===== src/rtl/uart_rx_pkg.sv =====
// uart_rx_pkg: shared state encoding, prescale constants and defaults for the UART RX controller
package uart_rx_pkg;

    typedef enum logic [2:0] {
        IDLE   = 3'd0,
        START  = 3'd1,
        DATA   = 3'd2,
        PARITY = 3'd3,
        STOP   = 3'd4,
        DONE   = 3'd5
    } state_t;

    localparam int PRESC_4 = 4;
    localparam int PRESC_8 = 8;
    localparam int PRESC_16 = 16;
    localparam int DATA_WIDTH_DEF = 8;

    function automatic int presc_period(input int p);
        return (p == PRESC_4 || p == PRESC_8 || p == PRESC_16) ? p : PRESC_8;
    endfunction

endpackage


===== src/rtl/uart_rx_edge_bit_cnt.sv =====
// uart_rx_edge_bit_cnt: oversampling edge counter and frame bit counter with wrap at p_last
module uart_rx_edge_bit_cnt #(
    parameter int PRESC_W = 5,
    parameter int BIT_CNT_W = 4
) (
    input  logic                 clk,
    input  logic                 rst_n,
    input  logic                 en,
    input  logic                 clr,
    input  logic [PRESC_W-1:0]   p_last,
    output logic [PRESC_W-1:0]   edge_cnt,
    output logic [BIT_CNT_W-1:0] bit_cnt
);

    always_ff @(posedge clk) begin
        if (!rst_n || clr) begin
            edge_cnt <= '0;
            bit_cnt <= '0;
        end else if (en) begin
            edge_cnt <= (edge_cnt == p_last) ? '0 : edge_cnt + 1'b1;
            bit_cnt <= (edge_cnt == p_last) ? bit_cnt + 1'b1 : bit_cnt;
        end
    end

endmodule


===== src/rtl/uart_rx_fsm_ctrl.sv =====
// uart_rx_fsm_ctrl: UART RX frame sequencer driving sampler, deserializer and checker strobes
module uart_rx_fsm_ctrl
    import uart_rx_pkg::*;
#(
    parameter int DATA_WIDTH = DATA_WIDTH_DEF,
    parameter int PRESC_W = 5,
    parameter int BIT_CNT_W = 4
) (
    input  logic                 CLK,
    input  logic                 RST,
    input  logic                 RX_IN,
    input  logic                 PAR_EN,
    input  logic [PRESC_W-1:0]   prescale,
    input  logic                 sampled_bit,
    input  logic                 par_err,
    input  logic                 stp_err,
    output logic [PRESC_W-1:0]   edge_cnt,
    output logic [BIT_CNT_W-1:0] bit_cnt,
    output logic                 dat_samp_en,
    output logic                 strt_chk_en,
    output logic                 deser_en,
    output logic                 par_chk_en,
    output logic                 stp_chk_en,
    output logic                 data_valid
);

    state_t state;
    logic [PRESC_W-1:0] p_last;
    logic par_en_q;
    logic par_bad;
    logic run;
    logic last;
    logic cnt_clr;

    always_comb begin
        run = state inside {START, DATA, PARITY, STOP};
        last = edge_cnt == p_last;
        dat_samp_en = run;
        strt_chk_en = state == START && last;
        deser_en = state == DATA && last;
        par_chk_en = state == PARITY && last;
        stp_chk_en = state == STOP && last;
        // counters restart at 0 whenever the frame ends or the start bit proves to be a glitch
        cnt_clr = !run || (last && (state == STOP || (state == START && sampled_bit)));
    end

    uart_rx_edge_bit_cnt #(
        .PRESC_W(PRESC_W),
        .BIT_CNT_W(BIT_CNT_W)
    ) u_cnt (
        .clk(CLK),
        .rst_n(RST),
        .en(run),
        .clr(cnt_clr),
        .p_last(p_last),
        .edge_cnt(edge_cnt),
        .bit_cnt(bit_cnt)
    );

    always_ff @(posedge CLK) begin
        if (!RST) begin
            state <= IDLE;
            p_last <= '0;
            par_en_q <= 1'b0;
            par_bad <= 1'b0;
            data_valid <= 1'b0;
        end else begin
            data_valid <= 1'b0;
            case (state)
                IDLE: begin
                    if (!RX_IN) begin
                        state <= START;
                        p_last <= PRESC_W'(presc_period(int'(prescale)) - 1);
                        par_en_q <= PAR_EN;
                    end
                end
                START: if (last) state <= sampled_bit ? IDLE : DATA;
                DATA: if (last && bit_cnt == BIT_CNT_W'(DATA_WIDTH)) state <= par_en_q ? PARITY : STOP;
                PARITY: begin
                    if (last) begin
                        par_bad <= par_bad | par_err;
                        state <= STOP;
                    end
                end
                STOP: begin
                    if (last) begin
                        state <= DONE;
                        data_valid <= !par_bad && !stp_err;
                    end
                end
                DONE: begin
                    par_bad <= 1'b0;
                    state <= RX_IN ? IDLE : START;
                    if (!RX_IN) begin
                        p_last <= PRESC_W'(presc_period(int'(prescale)) - 1);
                        par_en_q <= PAR_EN;
                    end
                end
                default: state <= IDLE;
            endcase
        end
    end

endmodule


===== config.mk =====
export PLATFORM = ihp-sg13g2
export DESIGN_NAME = uart_rx_fsm_ctrl
export DESIGN_NICKNAME = d
export VERILOG_FILES = /design/src/rtl/uart_rx_pkg.sv /design/src/rtl/uart_rx_edge_bit_cnt.sv /design/src/rtl/uart_rx_fsm_ctrl.sv
export SDC_FILE = /design/constraint.sdc
export NUM_CORES = 1
export LEC_CHECK = 0
export ABC_AREA = 1
export BUFFER_PORTS_ARGS = -buffer_cell sg13g2_buf_2
export CORE_UTILIZATION = 35
export CTS_CLUSTER_SIZE = 8
export DETAILED_ROUTE_END_ITERATION = 16
export SETUP_SLACK_MARGIN = 0.02
export SLEW_MARGIN = 30
export SYNTH_ARGS = -nofsm -noshare
export SYNTH_HDL_FRONTEND = slang
export SYNTH_SLANG_ARGS = --single-unit

===== constraint.sdc =====
create_clock -name CLK -period 2 [get_ports CLK]
set_input_delay 0.3 -clock CLK [delete_from_list [all_inputs] [get_ports CLK]]
set_output_delay 0.3 -clock CLK [all_outputs]
set_load 0.03 [all_outputs]

; ---- Word-level counts from Yosys, hierarchy flattened
; Index checks and enable logic that the tools add are counted.
[op_classes]
add_sub_neg = 3
eq_ne = 15
n_reduce_logical = 26
mux = 13
bitwise_logic = 2
[ops]
columns = cell, count
row1 = 3-bit two-way mux, 6
row2 = 3-bit one-hot mux with 6 select lines, 1
row3 = "5-bit equality test, second input constant", 2
row4 = 5-bit two-way mux, 2
row5 = 1-bit logical AND, 8
row6 = "2-bit inequality test, second input constant", 4
row7 = "3-bit by 2-bit equality test with 1-bit output, second input constant", 2
row8 = "3-bit equality test, second input constant", 2
row9 = 2-bit AND reduction, 3
row10 = "5-bit by 1-bit adder with 5-bit output, second input constant", 1
row11 = "5-bit by 4-bit equality test with 1-bit output, second input constant", 1
row12 = 5-bit equality test, 1
row13 = 1-bit logical OR, 5
row14 = 5-bit AND reduction, 1
row15 = "5-bit by 1-bit subtractor with 5-bit output, second input constant", 1
row16 = "4-bit by 1-bit adder with 4-bit output, second input constant", 1
row17 = "4-bit equality test, second input constant", 1
row18 = 1-bit zero test, 4
row19 = 4-bit nonzero test, 1
row20 = "3-bit by 1-bit equality test with 1-bit output, second input constant", 1
row21 = 3-bit zero test, 1
row22 = 3-bit AND reduction, 1
row23 = 1-bit two-way mux, 2
row24 = 2-bit two-way mux, 1
row25 = other kinds (6), 6
[totals]
regBits = 20
out_inout_bits = 15
wordCells = 66

; ---- Logic depth before layout (Yosys ltp)
; Gate-level depths: netlist (run 1).
[depth]
word_depth = 6
depth_mapped = 10
ltp_nobuf = 10

; ---- Modules after synthesis
; Synthesis (run 1) repeated with hierarchy kept, for this count alone.
[unflattened]
hier_cells = 150
hier_area_um2 = 2028.5
[by_module_without_submodules]
columns = module, area_per_inst_um2, seq_area_each_um2, cells_each, instances
row1 = uart_rx_fsm_ctrl, 1121.3, 440.9, 92, 1
row2 = uart_rx_edge_bit_cnt, 907.2, 440.9, 58, 1

; ---- Least setup slack after synthesis (run 1)
; No wires, ideal clock.
[synth_path]
path_type = register to output
start = reg u_cnt.edge_cnt[0]
end = out par_chk_en
setup_slack_ns = 0.624
required_ns = 1.700
path_stages_with_launch = 5
arrival_ns = 1.076
path_cell_list = dfrbpq_1 > nand3_1 > nand2_2 > nand3_1 > nor4_1
[synth_between]
elab_chain_len = 2
[synth_lines]
columns = element, line_no
row1 = "start, declared", uart_rx_edge_bit_cnt.sv:11  ; output logic [PRESC_W-1:0] edge_cnt,
row2 = "start signal, assigned", uart_rx_edge_bit_cnt.sv:20  ; edge_cnt <= (edge_cnt == p_last) ? '0 : edge_cnt + 1'b1;
row3 = 5-bit equality test, uart_rx_fsm_ctrl.sv:37  ; last = edge_cnt == p_last;
row4 = 1-bit logical AND, uart_rx_fsm_ctrl.sv:41  ; par_chk_en = state == PARITY && last;
row5 = "end, declared", uart_rx_fsm_ctrl.sv:22  ; output logic par_chk_en,
; No other way between the ends.

; ---- Worst setup path in the final report (run 1)
[layout_path]
start = reg u_cnt.edge_cnt[2]
end = out par_chk_en
; The elaborated chain is that of the path after synthesis.

==> results of run 1 <==
==> power by group <==
| group | switching (mW) | internal [mW] | total, mW |
|---|---|---|---|
| registers | 0.0407 | 0.571 | 0.612 |
| logic | 0.333 | 0.165 | 0.498 |
| clock network | 0.0838 | 0.0947 | 0.179 |
==> flip-flops by register name, indices dropped and copies added (netlist names) <==
name	flops
u_cnt.edge_cnt	5
par_en_q	1
state	3
par_bad	1
u_cnt.bit_cnt	4
data_valid	1
p_last	3
==> worst max-delay path, delay by kind of cell, from the launching register on <==
kind	cells	cell delay [ns]
XOR/XNOR	1	0.16
AND/OR/NAND/NOR	2	0.36
buffers and inverters	1	0.16
flip-flops	1	0.24
==> worst paths after layout <==
path                           from                to  slack, ns  depth (start not counted)
setup / recovery  u_cnt.edge_cnt[2]        par_chk_en       0.60                          4
hold / removal              stp_err        data_valid       0.23                          2
setup reg to reg  u_cnt.edge_cnt[2]  u_cnt.bit_cnt[3]       0.79                          7
hold reg to reg             par_bad        data_valid       0.28                          1
==> stage by stage <==
step           hold WS [ns]  util (%)  area (sq um)  worst slack (ns)
2_1_floorplan         0.238         -          2140             0.624
3_3_place_gp          0.265      43.8          2370             0.787
3_5_place_dp          0.268      43.8          2370             0.782
4_1_cts               0.227      45.4          2450             0.593
5_1_grt               0.227      45.4          2450             0.527
6_report              0.233      45.4          2450             0.597
==> synthesized netlist by cell type, drive strengths merged <==
cell type / n
tiehi: 1
inv: 22
nand4: 2
nor4: 2
xor2: 1
nand2: 22
nand3: 9
buf: 1
nor3: 8
a21oi: 16
nor2: 30
nor2b: 4
xnor2: 7
dfrbpq: 18
o21ai: 4
==> metal layers <==
metal	track usage (%)	vias up
Metal1	-	568
Metal2	11.0	417
Metal3	7.34	14
Metal4	0	0
Metal5	0	-
==> layout make-up <==
class,instances,area [sq um],share of cell area [%]
flip-flops and latches,18,882,35.9
inverters,22,127,5.17
tie cells,18,131,5.32
multi-input cells,105,982,40.0
clock inverters,2,10.9,0.443
clock buffers,5,72.6,2.96
repair buffers,28,250,10.2
==> cell families after synthesis <==
| logic type | share of synthesized area, % |
|---|---|
| xor gates and xnor gates | 5.77 |
| buffers and inverters | 7.03 |
| DFF | 43.8 |
| AOI/OAI and AO/OA | 9.02 |
| and+or+nand+nor | 34.0 |
| other | 0.361 |
==> impl_metrics.tcl, run 1 <==
set metrics [dict create \
    status "completed" \
    crit_fanout 5 \
    cts_resized 0 \
    p_per_area_nw_per_um2 525 \
    antenna_found_initial 0 \
    fin_crit_ns 1.40 \
    highest_layer "Metal4" \
    place_congestion 0.523 \
    vias 999 \
    place_inst 191 \
    seq_area_frac_synth_pct 43.8 \
    relSlewSlack_pct 89.9 \
    period_share_pct 70.2 \
    critPathMaxStageDelay_ns 0.24 \
    ctsLongestPathBuffers 2 \
    cts.sinks 18 \
    die_w_um 111 \
    drv_cap 0 \
    slowest_stage "dfrbpq_1" \
    drc 0 \
    fmax_ghz 0.713 \
    netlist.area_leader.share_pct 43.8 \
    grt_pass1_vias 1062 \
    finalNetCount 210 \
    drt-metal2-wl_um 1780 \
    rows 19 \
    clk_latency_ns 0.19 \
    finalHoldViolations 0 \
    numCtsBuffers 5 \
    rsz0062_at_grt "no" \
    ys_warn_count 1 \
    slew_violations 0 \
    via_per_inst 5.05 \
    drive_gt1_share_pct 26.8 \
    cp.arrival_ns 1.10 \
    hold_class "in2reg" \
    finalSetupTns_ns 0 \
    fill_cells 356 \
    grt_pass1_wl_um 5900 \
    portBuffers 26 \
    h-tree-depth 2 \
    start_util_pct 37.2 \
    layout_common_cells "buf_2, inv_1, nor2_1" \
    dieArea_sq_um 12300 \
    peakVddDrop_uv 2830 \
    cp-end-kind "primary output" \
    avgRoutedWirePerCell_um 17.9 \
    dpl.hpwl_um 2900 \
    postRouteAntennaNets 0 \
    overflow 0 \
    drt_iter0_markers 55 \
    path_cells "xnor2_1 -> nand3_1 -> nor4_1 -> buf_2" \
    route.metal4.wl_um 68 \
    area_growth_pct 22.0 \
    finalNonFillerCells 198 \
    clkSlewWorstSetupHoldPaths_ns 0.04 \
    criticalPathCategory "reg2out" \
    start_kind "flop" \
    yosysUniqueCellTypes 20 \
    worst_slew_pin_slew_ns 0.253 \
    finalSetupViolations 0 \
    holdBufCountCts 0 \
    synthTopCellsByArea "dfrbpq_1, nor2_1, a21oi_1, nand2_2, inv_1" \
    wirelength_um 3540 \
    syn_inst 147 \
    synth_top_area_cell "dfrbpq_1" \
    finClkSkew_ns 0.00326 \
    mostFrequentLayoutCell "buf_2" \
    p_leak_nw 190 \
    power_mw 1.29 \
    drv_fanout 0 \
    ios 27 \
    tritoncts "built" \
    yosys_register_bits 18 \
    grt_max_degree 9 \
    dr_wl_metal3_um 1690 \
    drtPass1Iterations 4 \
    globalRouteTotalUtil_pct 4.47 \
    root_buffer "buf_4" \
    diodes 0 \
    fp.dieH_um 111 \
    worstPathRequired_ns 1.70 \
    syn-cell-area_sq_um 2010 \
    postCtsSetupBuffers 0 \
    synth_area_per_cell_sq_um 13.7 \
    design.core.area_sq_um 5410 \
    n_tap_cell 0 \
]
Power figures use the tool's default switching activity.
==> inputs of run 2 (changes only) <==
Settings changed: ABC_AREA 1 to 0.
Clock period 2 ns to 1.2 ns, I/O delays scaled along.
==> impl_metrics.tcl, run 2 <==
set metrics [dict create \
    status "complete, but fails checks" \
    violations "setup timing" \
    rows 19 \
    path_delay_family "simple AND/OR/NAND/NOR gates" \
    avgRoutedWirePerCell_um 22.0 \
    path_cells "xor2_1 -> nor3_2 -> nand2_2 -> nor4_2 -> buf_2" \
    synth.most_common_cell "dfrbpq_1" \
    ys.flop_type "dfrbpq_1" \
    drv_cap 0 \
    timing.rr.start "p_last[3]" \
    place_congestion 0.521 \
    drive_gt1_share_pct 24.6 \
    numCtsBuffers 5 \
    seq_area_frac_synth_pct 46.7 \
    fin_crit_ns 1.23 \
    dpl.hpwl_um 3100 \
    n_tap_cell 0 \
    p_leak_nw 178 \
    fp.dieH_um 108 \
    via_per_inst 5.40 \
    drv_fanout 0 \
    reg2reg_to "data_valid" \
    yosys_register_bits 18 \
    syn_inst 120 \
    finClkSkew_ns 0.00992 \
    cp_num_cells 5 \
    h-tree-depth 2 \
    startpoint "p_last[3]" \
    grt_max_degree 9 \
    clkSlewWorstSetupHoldPaths_ns 0.05 \
    ctsLongestPathBuffers 2 \
    period_share_pct 103 \
    drc 0 \
    dpl_cell_area_sq_um 2260 \
    finalNonFillerCells 195 \
    finalSetupViolations 3 \
    finalSetupTns_ns -0.0544 \
    synth_top_area_cell "dfrbpq_1" \
    drt_iter0_markers 103 \
    finalHoldViolations 0 \
    root_buffer "buf_4" \
    drtPass1Iterations 4 \
    criticalPathCategory "reg2out" \
    crit_fanout 4 \
    synthTopCellsByArea "dfrbpq_1, nor2_1, nor3_1, mux2_1, xor2_1" \
    area_growth_pct 37.0 \
    yosys-top-cells-count "dfrbpq_1, nor2_1, inv_1, nor3_1, nand2_1" \
    worst_slack_ns -0.0314 \
    worst_slew_pin_slew_ns 0.214 \
    wirelength_um 4280 \
    mostFrequentLayoutCell "buf_2" \
    ys_warn_count 1 \
    worstSetupEndpoint "stp_chk_en" \
    worst_r2r_path_depth 9 \
    globalRouteTotalUtil_pct 5.22 \
    grt_pass1_wl_um 6720 \
    cp.arrival_ns 1.05 \
    layout_common_cells "buf_2, buf_1, tiehi" \
    dieArea_sq_um 11800 \
    clk_latency_ns 0.19 \
    fmax_ghz 0.812 \
    fill_cells 318 \
    overflow 0 \
    peakVddDrop_uv 8110 \
    p_per_area_nw_per_um2 746 \
    portBuffers 26 \
    hold_class "in2reg" \
    antenna_found_initial 0 \
    final_area_sq_um 2590 \
    grt_pass1_vias 1028 \
    design.core.area_sq_um 5240 \
    slew_violations 0 \
    reg2reg_slack_ns 0.03 \
    relSlewSlack_pct 91.5 \
    regMostFlops "u_cnt.edge_cnt" \
    fin_util_pct 49.3 \
    postRouteAntennaNets 0 \
    ios 27 \
    synth_area_per_cell_sq_um 15.7 \
    start_util_pct 36.0 \
    finalNetCount 206 \
    vias 1053 \
    die_w_um 108 \
    place_inst 165 \
    netlist.area_leader.share_pct 46.7 \
    rsz0062_at_grt "yes" \
    diodes 0 \
    syn-cell-area_sq_um 1890 \
    critPathMaxStageDelay_ns 0.19 \
    worstPathRequired_ns 1.02 \
    top_regs "u_cnt.edge_cnt x5, u_cnt.bit_cnt x4" \
    largest_reg_flops 5 \
    slowest_stage "dfrbpq_2" \
    yosysUniqueCellTypes 29 \
    cp-end-kind "primary output" \
    start_kind "flop" \
    critPathBufInv 1 \
    tritoncts "built" \
    cts.sinks 18 \
]
## run 2: cell types whose count changed in the layout (fill, tap and decap cells not counted), moves of 5 or more
cell,previous run,this run
nor2_1,22,15
nor2_2,8,1
dfrbpq_1,18,13
nand2_2,11,1
dfrbpq_2,0,5
and2_1,0,5
a21oi_1,16,5
inv_1,22,11
buf_1,2,24
## run 2: metrics by stage
stage	worst slack [ns]	hold WS (ns)	power [mW]
6_report	-0.0314	0.178	1.93
5_1_grt	-0.111	0.188	2.03
4_1_cts	-0.0369	0.174	1.85
3_5_place_dp	0.0651	0.276	1.47
3_3_place_gp	0.106	0.269	1.45
2_1_floorplan	-0.00898	0.265	1.33
## run 2: how the worst min path moves through the flow
stage                            startpoint           endpoint  cells after the start
final                               par_err            par_bad                      3
after global routing                par_err            par_bad                      3
after CTS                           par_err            par_bad                      3
after detailed placement  u_cnt.edge_cnt[0]  u_cnt.edge_cnt[0]                      1
after global placement    u_cnt.edge_cnt[0]  u_cnt.edge_cnt[0]                      1
after floorplan                     par_bad            par_bad                      2
## run 2: area by class of cell
class                      instances  area, sq um  share of cell area (%)
clock buffer                       6         79.8                    3.09
clock inverter                     2         10.9                   0.421
inverter                           9         49.0                    1.89
sequential                        18          891                    34.5
timing repair buffer              53          497                    19.2
multi-input combinational         89          927                    35.9
tie                               18          131                    5.05
## run 2: repair_timing
item,4_1_cts,5_1_grt
hold buffers,0,0
pin swaps,6,9
resized for setup,7,6
setup buffers,17,9
endpoints found under the setup margin,4,18
## run 2: worst min-delay path, delay by kind of cell
kind	cells	cell delay, ns
and+or+nand+nor	1	0.04
AOI/OAI and AO/OA	1	0.07
buffers and inverters	1	0.06
## run 2: where the power goes
group          internal, mW  switching [mW]
clock network         0.167           0.149
logic                 0.305           0.356
registers             0.901          0.0505
total                  1.37           0.555
## run 2: routing by layer
metal	wire length, um	track usage (%)
Metal2	2380	14.6
Metal3	1760	7.25
Metal4	143	0.0813
Metal5	0	0
## run 2: cells by family (layout without fill, tap and decap cells)
family	count (synthesis)	in the layout	synth area share (%)
AND/OR/NAND/NOR	62	62	30.1
AO/OA/AOI/OAI	14	14	7.50
flip-flops	18	18	46.7
buffers and inverters	12	70	4.52
other	1	18	0.385
XOR/XNOR	9	9	6.92
multiplexers	4	4	3.85
